<file path="src/rtl/led_alert_scheduler.sv">
// Shares one front-panel LED among prioritised alert sources: serves one
// requester at a time with a tick-paced blink burst, then an off-gap.
module led_alert_scheduler #(
  parameter int NUM_REQ   = 3,
  parameter int CNT_W     = 4,
  parameter int GAP_TICKS = 2
) (
  input  logic                     clk,
  input  logic                     rst_n,
  input  logic                     tick,
  input  logic [NUM_REQ-1:0]       req,
  input  logic [NUM_REQ*CNT_W-1:0] req_count,
  output logic [NUM_REQ-1:0]       grant,
  output logic [NUM_REQ-1:0]       done,
  output logic                     led_out,
  output logic                     busy
);
  // state | meaning
  // IDLE  | LED off, arbitrating on req (lowest index wins)
  // BLINK | serving grant, LED toggles on each tick
  // GAP   | LED off for GAP_TICKS ticks, requests not examined

  localparam int GAP_W = (GAP_TICKS > 0) ? $clog2(GAP_TICKS + 1) : 1;

  typedef enum logic [1:0] {IDLE, BLINK, GAP} state_t;

  state_t             state_q, state_d;
  logic [NUM_REQ-1:0] grant_d, done_d;
  logic               led_d;
  logic [CNT_W-1:0]   rem_q, rem_d;
  logic [GAP_W-1:0]   gap_q, gap_d;
  logic [NUM_REQ-1:0] win_oh;
  logic [CNT_W-1:0]   win_cnt;
  logic               served_req;
  logic               end_burst;

  always_comb begin
    win_oh  = '0;
    win_cnt = '0;
    for (int i = NUM_REQ - 1; i >= 0; i--) begin
      if (req[i]) begin
        win_oh    = '0;
        win_oh[i] = 1'b1;
        win_cnt   = req_count[i*CNT_W +: CNT_W];
      end
    end
  end

  assign served_req = |(req & grant);
  assign busy       = (state_q != IDLE);

  always_comb begin
    state_d   = state_q;
    grant_d   = grant;
    done_d    = '0;
    led_d     = led_out;
    rem_d     = rem_q;
    gap_d     = gap_q;
    end_burst = 1'b0;
    case (state_q)
      IDLE: begin
        led_d = 1'b0;
        if (|req) begin
          grant_d = win_oh;
          rem_d   = win_cnt;
          state_d = BLINK;
        end
      end
      BLINK: begin
        // a withdrawn request wins over a coincident tick
        if (!served_req) begin
          grant_d   = '0;
          led_d     = 1'b0;
          end_burst = 1'b1;
        end else if (tick) begin
          led_d = ~led_out;
          if (led_out) begin
            if (rem_q == CNT_W'(1)) begin
              done_d    = grant;
              grant_d   = '0;
              end_burst = 1'b1;
            end else if (rem_q != '0) begin
              rem_d = rem_q - CNT_W'(1);
            end
          end
        end
      end
      GAP: begin
        led_d   = 1'b0;
        grant_d = '0;
        if (tick) begin
          gap_d = gap_q - GAP_W'(1);
          if (gap_q == GAP_W'(1)) state_d = IDLE;
        end
      end
      default: state_d = IDLE;
    endcase
    if (end_burst) begin
      if (GAP_TICKS > 0) begin
        state_d = GAP;
        gap_d   = GAP_W'(GAP_TICKS);
      end else begin
        state_d = IDLE;
      end
    end
  end

  always_ff @(posedge clk or negedge rst_n) begin
    if (!rst_n) begin
      state_q <= IDLE;
      grant   <= '0;
      done    <= '0;
      led_out <= 1'b0;
      rem_q   <= '0;
      gap_q   <= '0;
    end else begin
      state_q <= state_d;
      grant   <= grant_d;
      done    <= done_d;
      led_out <= led_d;
      rem_q   <= rem_d;
      gap_q   <= gap_d;
    end
  end

endmodule

</file>
<file path="config.mk">
export PLATFORM = asap7
export DESIGN_NAME = led_alert_scheduler
export DESIGN_NICKNAME = d
export VERILOG_FILES = /design/src/rtl/led_alert_scheduler.sv
export SDC_FILE = /design/constraint.sdc
export NUM_CORES = 1
export LEC_CHECK = 0
export ABC_CLOCK_PERIOD_IN_PS = 800
export CELL_PAD_IN_SITES_DETAIL_PLACEMENT = 1
export CELL_PAD_IN_SITES_GLOBAL_PLACEMENT = 1
export CORE_UTILIZATION = 45
export CORNER = WC
export DETAILED_ROUTE_END_ITERATION = 10
export DONT_BUFFER_PORTS = 1
export PLACE_DENSITY_LB_ADDON = 0.1
export SLEW_MARGIN = 30
export SYNTH_ARGS = -nofsm -noshare
export SYNTH_HDL_FRONTEND = slang
export SYNTH_SLANG_ARGS = --single-unit
</file>
<file path="constraint.sdc">
# times in ps, capacitances in fF
create_clock -name clk -period 800 [get_ports clk]
set_input_delay 40 -clock clk [delete_from_list [all_inputs] [get_ports clk]]
set_output_delay 40 -clock clk [all_outputs]
set_load 5 [all_outputs]
</file>
==> results of run 1 <==
cell usage in the layout (no fill, tap or decap), drive strengths merged:
cell type,Yosys,final
NAND2,8,8
OR4,3,3
OA222,1,1
AND3,8,8
OR3,7,7
OA211,2,2
XOR2,1,1
OAI21,1,1
AO32,3,3
AND2,6,6
OA21,5,5
OA33,1,1
OAI22,2,2
AO21,3,3
BUF,4,12
DFFASRHQN,15,15
INV,20,20
AOI21,2,2
AOI22,3,3
AO221,2,2
NOR2,7,7
TIEHI,1,15
AND4,1,1
AO22,1,1
OR2,1,1
registers in the layout (all words and copies together) (netlist names):
| name | flops |
|---|---|
| gap_q | 2 |
| led_out | 1 |
| state_q | 2 |
| grant | 3 |
| done | 3 |
| rem_q | 4 |
final cells by class:
type / instances / area share (%)
Tie cell: 15 / 3.99
Timing Repair Buffer: 8 / 3.55
Multi-Input combinational cell: 68 / 42.5
Clock buffer: 4 / 2.57
Inverter: 20 / 5.68
Tap cell: 40 / 7.10
Sequential cell: 15 / 34.6
timing repair:
| item | in CTS | in global routing |
|---|---|---|
| hold endpoints to repair | 18 | 0 |
| gates resized for setup | 0 | 0 |
| hold buffers | 8 | 0 |
| setup buffers | 0 | 0 |
stage by stage:
stage          total power [W]  cells  util [%]  hold slack [ps]  setup WS (ps)
6_report             0.0000880    170      54.7             5.74            376
5_1_grt              0.0000915    170      54.7             1.92            364
4_1_cts              0.0000883    170      54.7             3.59            376
3_5_place_dp         0.0000742    158      51.4             12.2            407
3_3_place_gp         0.0000741    158      51.4             12.1            407
2_1_floorplan        0.0000730    122         -             11.8            400
worst max-delay path by stage:
| stage | endpoint | cells after the start | slack (ps) | startpoint |
|---|---|---|---|---|
| 3_5_place_dp | done[2] | 5 | 407 | led_out |
| 5_1_grt | grant[2] | 6 | 364 | state_q[0] |
| 3_3_place_gp | done[2] | 5 | 407 | led_out |
| 2_1_floorplan | rem_q[0] | 6 | 400 | rem_q[2] |
| 6_report | grant[2] | 6 | 376 | state_q[0] |
| 4_1_cts | grant[2] | 6 | 376 | state_q[0] |
power by group:
part,internal (W),switching [W],total [W],leakage (nW)
Clock,0.00000710,0.00000582,0.0000129,7.07
Sequential,0.0000233,0.00000786,0.0000312,33.1
Combinational,0.0000194,0.0000244,0.0000439,95.1
routing by layer:
metal	up-vias	wire [um]	track usage (%)
M1	400	-	-
M2	604	103	13.5
M3	77	135	12.4
M4	11	45	3.92
M5	0	7	1.82
M6	0	0	0
M7	-	0	0
cells by family after synthesis:
logic type / count (synthesis) / share of synthesized area (%)
other cells: 1 / 0.311
buf+inv: 24 / 9.73
simple gates: 41 / 25.9
compound gates: 26 / 22.6
xor+xnor: 1 / 1.14
flops: 15 / 40.4
critical path, cell delays in order (launching register included):
cell and delay [ps]:
DFFASRHQNx1 130, INVx1 64, AND2x2 59, OA21x2 32, OA33x2 59, AOI21x1 20
BUFx2 31
==> reports/metrics.cfg, run 1 <==
[run_status]
outcome=finished, final reports clean

[worst_setup_path]
ff2ff_path_depth=6
rr_startpoint=state_q[0]
r2r_end=grant[2]
rrSetupSlack_ps=376
cp.required_ps=836
critPathLaunchType=flop
path_max_fanout=8
arrival_ps=460
crit_type=flop to flop
endpoint_kind=flop

[synthesis]
synth_area_um2=14.1
synthCells=108
yosys_warnings=1
synth_most_common_cell=INVx1
synthTopCellsByCount=INVx1, DFFASRHQNx1, AND3x1, NAND2x1
yosys_most_used_dff=DFFASRHQNx1
ys_ff_latch=15
ys_types=27
yosys.area.top_type=DFFASRHQNx1
synth_top_cell_area_share_pct=40.4
ys_seq_area_share_pct=40.4
syn_avg_cell_area_um2=0.130
yosys-top-cells-area=DFFASRHQNx1, INVx1, AND3x1
async_flop_share_pct=100

[place]
portBuffers=0
gp_congestion=0.525
post_dp_cell_area_um2=15.4
dp_hpwl_um=219

[global_route]
first_global_vias=1023
grt_usage_pct=6.41
grt_max_degree=11
grt_pass1_wl_um=483
gr-total-overflow=0

[clock_network]
insertion_delay_ps=65
path_clk_slew_ps=47
cts.path.max_buffers=2
clock-root-buffer=BUFx2
cts-htree-levels=1
cts_buffers=3
cts_tree=done
cts.sinks=15

[timing]
drv_slew=0
setup_tns_ps=0
relSlewSlack_pct=52.4
skew_ps=7.00
fin_crit_sh_pct=53.0
finalSetupViolations=0
max_freq_ghz=2.36
worstMarginPinSlew_ps=152
period_needed_ps=424
grt_setup_unrepaired=no
finalHoldViolations=0

[layout]
multi_input_area_um2=6.98
fill_cells=233
nets=149
final_cell_area_um2=16.4
diodes=0
final-seq-area_um2=5.69
final_layout_size_suffix_gt1_share_pct=23.1
syn_to_final_growth_pct=16.7

[power_and_ir_drop]
ir_drop_uv=2480
power.leakage_nw=135
powerDensity_nw_per_um2=5350

[route]
viasPerCell=6.42
wire_per_inst_um=1.71
wl_um=291
vias=1092
firstDrtPassIters=3
ant_nets=0
drc_errors=0
drt-initial-drc-count=36

[floorplan]
initial_core_util_pct=46.9
die_area_um2=57.7
coreArea_um2=30.0
die_y_um=7.59
num_rows=20
num_io_pins=26
die_w_um=7.59

[min_path]
min_to=grant[0]
min_from=req[0]
hold_path_class=input pin to flop
hold_depth=3

[flow_run]
drv_cap=0

Note: power is estimated with default switching activity, not from simulation.
==> inputs of run 2 (changes only) <==
ABC_CLOCK_PERIOD_IN_PS = 430   (was 800)
clock period = 430 ps   (was 800 ps; I/O delays follow)
==> reports/metrics.cfg, run 2 (same netlist as run 1, synthesis figures left out) <==
[run_status]
outcome=finished, final reports clean  ; unchanged

[layout]
nets=160  ; was 149
final_cell_area_um2=17.2  ; was 16.4 um^2
syn_to_final_growth_pct=22.4  ; was 16.7%
largest_reg_flops=4  ; unchanged
layout_commonest_cell=BUFx2  ; was INVx1
fin_util_pct=57.4  ; was 54.7%
final_layout_size_suffix_gt1_share_pct=29.1  ; was 23.1%
top_regs=rem_q: 4 flops, done: 3 flops, grant: 3 flops  ; unchanged
top_register=rem_q  ; unchanged
diodes=0  ; unchanged
final_cell_mix=BUFx2, INVx1, DFFASRHQNx1, TIEHIx1  ; was INVx1, DFFASRHQNx1, TIEHIx1, BUFx2

[global_route]
gr-total-overflow=0  ; unchanged
first_global_vias=1105  ; was 1023
grt_pass1_wl_um=512  ; was 483 um
grt_usage_pct=6.96  ; was 6.41%
grt_max_degree=16  ; was 11

[worst_setup_path]
rrSetupSlack_ps=42  ; was 376 ps
critPathLaunchType=flop  ; unchanged
ff2ff_path_depth=6  ; unchanged
endpoint_kind=flop  ; unchanged
crit_start=state_q[0]  ; unchanged
cp.required_ps=472  ; was 836 ps
rr_startpoint=state_q[0]  ; unchanged
r2r_end=grant[2]  ; unchanged
crit_type=flop to flop  ; unchanged
arrival_ps=430  ; was 460 ps
crit_end=grant[2]  ; unchanged
path_max_fanout=8  ; unchanged

[clock_network]
clock-root-buffer=BUFx2  ; unchanged
hold_buffers=13  ; was 8
postCtsSetupBuffers=0  ; unchanged
cts.sinks=15  ; unchanged
cts_tree=done  ; unchanged
cts_buffers=3  ; unchanged
cts-htree-levels=1  ; unchanged
ctsResizeCount=0  ; unchanged
cts.path.max_buffers=2  ; unchanged
path_clk_slew_ps=44  ; was 47 ps
insertion_delay_ps=65  ; about the same

[timing]
setup_tns_ps=0  ; unchanged
fin_crit_sh_pct=90.1  ; was 53.0%
max_freq_ghz=2.58  ; was 2.36 GHz
relSlewSlack_pct=57.7  ; was 52.4%
finalSetupViolations=0  ; unchanged
grt_setup_unrepaired=no  ; unchanged
finalHoldViolations=0  ; unchanged
period_needed_ps=388  ; was 424 ps
skew_ps=5.56  ; was 7.00 ps
drv_slew=0  ; unchanged
worstMarginPinSlew_ps=136  ; was 152 ps

[floorplan]
initial_core_util_pct=46.9  ; unchanged
num_io_pins=26  ; unchanged
num_rows=20  ; unchanged
die_area_um2=57.7  ; unchanged
coreArea_um2=30.0  ; unchanged
die_y_um=7.59  ; unchanged
die_w_um=7.59  ; unchanged

[route]
viasPerCell=6.13  ; was 6.42
drc_errors=0  ; unchanged
wire_per_inst_um=1.67  ; was 1.71 um
wl_um=303  ; was 291 um
firstDrtPassIters=2  ; was 3
drt-initial-drc-count=9  ; was 36
vias=1109  ; was 1092
ant_nets=0  ; unchanged

[place]
dp_hpwl_um=231  ; was 219 um
gp_congestion=0.527  ; was 0.525
portBuffers=0  ; unchanged
post_dp_cell_area_um2=15.9  ; was 15.4 um^2

[flow_run]
drv_cap=0  ; unchanged

[power_and_ir_drop]
power.leakage_nw=147  ; was 135 nW
ir_drop_uv=4280  ; was 2480 uV
powerDensity_nw_per_um2=9890  ; was 5350 nW/um^2

[min_path]
hold_path_class=input pin to flop  ; unchanged

run 2: final cells by class:
type | instances | area [um^2]
tie cells | 15 | 0.656
well taps | 40 | 1.17
flip-flops and latches | 15 | 5.69
repair buffers | 19 | 1.39
inverters | 20 | 0.933
clock buffers | 4 | 0.423
multi-input cells | 68 | 6.98
fillers | 227 | 12.8
run 2: through the flow:
| step | power, W | std cells | setup slack, ps | hold slack (ps) |
|---|---|---|---|---|
| after CTS | 0.000171 | 181 | 39.6 | 1.38 |
| after global placement | 0.000142 | 164 | 60.0 | -6.36 |
| after floorplan | 0.000136 | 122 | 29.8 | -6.75 |
| final | 0.000170 | 181 | 42.5 | 2.33 |
| after detailed placement | 0.000144 | 164 | 54.1 | -6.32 |
| after global routing | 0.000178 | 181 | 22.9 | 1.02 |
run 2: worst min path at each step:
stage | to | from | depth (start not counted) | slack, ps
finish | led_out | tick | 4 | 2
global route | led_out | tick | 4 | 1
CTS | led_out | tick | 4 | 1
detailed placement | gap_q[0] | rst_n | 0 | -6
global placement | gap_q[0] | rst_n | 0 | -6
floorplan | done[0] | rst_n | 0 | -7
run 2: per-layer routing:
metal	GRT usage, %	up-vias	wire length (um)
M6	0	0	0
M5	2.98	0	9
M3	13.6	71	146
M1	-	422	-
M2	14.2	606	111
M4	3.49	10	36
M7	0	-	0
run 2: critical path: stages, from the launching register on:
cell         delay [ps]
DFFASRHQNx1         110
INVx1                55
AND2x2               58
OA21x2               33
OA33x2               59
AOI21x1              20
BUFx2                30
run 2: power breakdown:
part | total, W | switching (W) | internal (W)
Combinational | 0.0000920 | 0.0000508 | 0.0000411
Sequential | 0.0000545 | 0.0000111 | 0.0000433
Clock | 0.0000239 | 0.0000107 | 0.0000132
Total | 0.000170 | 0.0000726 | 0.0000976
==> inputs of run 3 (changes only) <==
ABC_CLOCK_PERIOD_IN_PS = 480   (was 430)
clock period = 480 ps   (was 430 ps; I/O delays follow)
==> reports/metrics.cfg, run 3 (same netlist as run 1, synthesis figures left out) <==
[power_and_ir_drop]
power.leakage_nw=143  ; was 147 nW
power_switching_w=0.0000644  ; was 0.0000726 W
pwr-share-clk_pct=14.3  ; was 14.0%
power_frac_seq_pct=34.8  ; was 32.0%
powerDensity_nw_per_um2=8830  ; was 9890 nW/um^2
p_int_w=0.0000852  ; was 0.0000976 W
power_w=0.000150  ; was 0.000170 W
ir_drop_uv=4300  ; was 4280 uV
combPwrFrac_pct=51.0  ; was 54.0%
swShare_pct=43.0  ; was 42.6%

[route]
wl_um=297  ; was 303 um
drt-initial-drc-count=69  ; was 9
drc_errors=0  ; unchanged
wl_m4_um=33  ; was 36 um
wl_m2_um=110  ; was 111 um
ant_nets=0  ; unchanged
vias=1087  ; was 1109
m3_length_um=145  ; was 146 um
firstDrtPassIters=4  ; was 2
wire_per_inst_um=1.68  ; was 1.67 um
viasPerCell=6.14  ; was 6.13

[timing]
grt_setup_unrepaired=no  ; unchanged
drv_slew=0  ; unchanged
period_needed_ps=421  ; was 388 ps
worstMarginPinSlew_ps=136  ; about the same
finalSetupViolations=0  ; unchanged
finalHoldViolations=0  ; unchanged
setup_tns_ps=0  ; unchanged
fin_crit_sh_pct=87.7  ; was 90.1%
relSlewSlack_pct=57.6  ; was 57.7%
skew_ps=6.21  ; was 5.56 ps
max_freq_ghz=2.38  ; was 2.58 GHz

[run_status]
outcome=finished, final reports clean  ; unchanged

[worst_setup_path]
cp.required_ps=511  ; was 472 ps
arrival_ps=452  ; was 430 ps
path_max_fanout=8  ; unchanged
endpoint_kind=flop  ; unchanged
critPathLaunchType=flop  ; unchanged
crit_type=flop to flop  ; unchanged

[flow_run]
drv_cap=0  ; unchanged

[layout]
diodes=0  ; unchanged
top_regs=rem_q: 4 flops, done: 3 flops, grant: 3 flops  ; unchanged
final_cell_mix=INVx1, BUFx2, DFFASRHQNx1, TIEHIx1  ; was BUFx2, INVx1, DFFASRHQNx1, TIEHIx1
largest_reg_flops=4  ; unchanged
top_register=rem_q  ; unchanged
fill_cells=237  ; was 227
multi_input_area_um2=6.98  ; unchanged
final_cell_area_um2=16.9  ; was 17.2 um^2
syn_to_final_growth_pct=20.3  ; was 22.4%
layout_commonest_cell=INVx1  ; was BUFx2
nets=156  ; was 160
final_layout_size_suffix_gt1_share_pct=27.0  ; was 29.1%
final-seq-area_um2=5.69  ; unchanged

[floorplan]
coreArea_um2=30.0  ; unchanged
num_io_pins=26  ; unchanged
num_rows=20  ; unchanged
initial_core_util_pct=46.9  ; unchanged
die_w_um=7.59  ; unchanged
die_y_um=7.59  ; unchanged
die_area_um2=57.7  ; unchanged

[clock_network]
insertion_delay_ps=65  ; about the same
cts_tree=done  ; unchanged
clock-root-buffer=BUFx2  ; unchanged
cts_buffers=3  ; unchanged
ctsResizeCount=0  ; unchanged
path_clk_slew_ps=44  ; about the same
cts-htree-levels=1  ; unchanged
cts.sinks=15  ; unchanged
cts.path.max_buffers=2  ; unchanged

[global_route]
first_global_vias=1068  ; was 1105
grt_pass1_wl_um=491  ; was 512 um
gr-total-overflow=0  ; unchanged
grt_max_degree=16  ; unchanged
grt_usage_pct=6.61  ; was 6.96%

[place]
portBuffers=0  ; unchanged
dp_hpwl_um=229  ; was 231 um
post_dp_cell_area_um2=15.6  ; was 15.9 um^2
gp_congestion=0.527  ; about the same

[min_path]
hold_path_class=input pin to flop  ; unchanged

[run 3: worst paths after layout]
path,start,to,slack (ps),depth (start not counted)
max in group asynchronous,rst_n,led_out,438,3
hold reg to reg,rem_q[3],rem_q[3],94,1
hold / removal,tick,led_out,3,4
setup / recovery,state_q[0],rem_q[2],59,6
setup reg to reg,state_q[0],rem_q[2],59,6
min in group asynchronous,rst_n,done[2],7,3
[run 3: per-layer routing]
| layer | vias up | part of all wire, % | global-route usage [%] |
|---|---|---|---|
| M7 | - | 0 | 0 |
| M2 | 603 | 37 | 13.9 |
| M3 | 59 | 49 | 12.8 |
| M6 | 0 | 0 | 0 |
| M1 | 414 | - | - |
| M4 | 11 | 11 | 3.78 |
| M5 | 0 | 2.4 | 2.11 |
[run 3: worst max-delay path, stage by stage, from the launching register on]
cell and delay [ps]:
DFFASRHQNx1 130, INVx1 64, AND2x2 58, AND3x1 35, AO32x1 46, BUFx2 31, AOI22x1 21
[run 3: what timing repair did]
item,4_1_cts,5_1_grt
hold buffers,13,0
setup buffers,0,0
hold endpoints to repair,21,0
[run 3: layout make-up]
class	instances	area share [%]
Timing Repair Buffer	15	6.45
Tap cell	40	6.88
Multi-Input combinational cell	68	41.2
Tie cell	15	3.87
Inverter	20	5.51
Clock buffer	4	2.50
Sequential cell	15	33.6
[run 3: power groups by stage]
stage / Clock (W) / Combinational, W / Sequential [W]
5_1_grt: 0.0000229 / 0.0000800 / 0.0000532
2_1_floorplan: 0 / 0.0000733 / 0.0000483
3_5_place_dp: 0 / 0.0000727 / 0.0000529
6_report: 0.0000214 / 0.0000763 / 0.0000520
3_3_place_gp: 0 / 0.0000720 / 0.0000526
4_1_cts: 0.0000218 / 0.0000763 / 0.0000521
[run 3: per-stage QoR]
stage	instances	worst slack [ps]	utilization, %	hold slack, ps
floorplan	122	79.8	-	-4.25
global placement	160	92.7	51.8	-3.86
detailed placement	160	88.5	51.8	-3.82
CTS	177	58.8	56.4	2.12
global route	177	48.3	56.4	0.586
finish	177	59.2	56.4	3.11
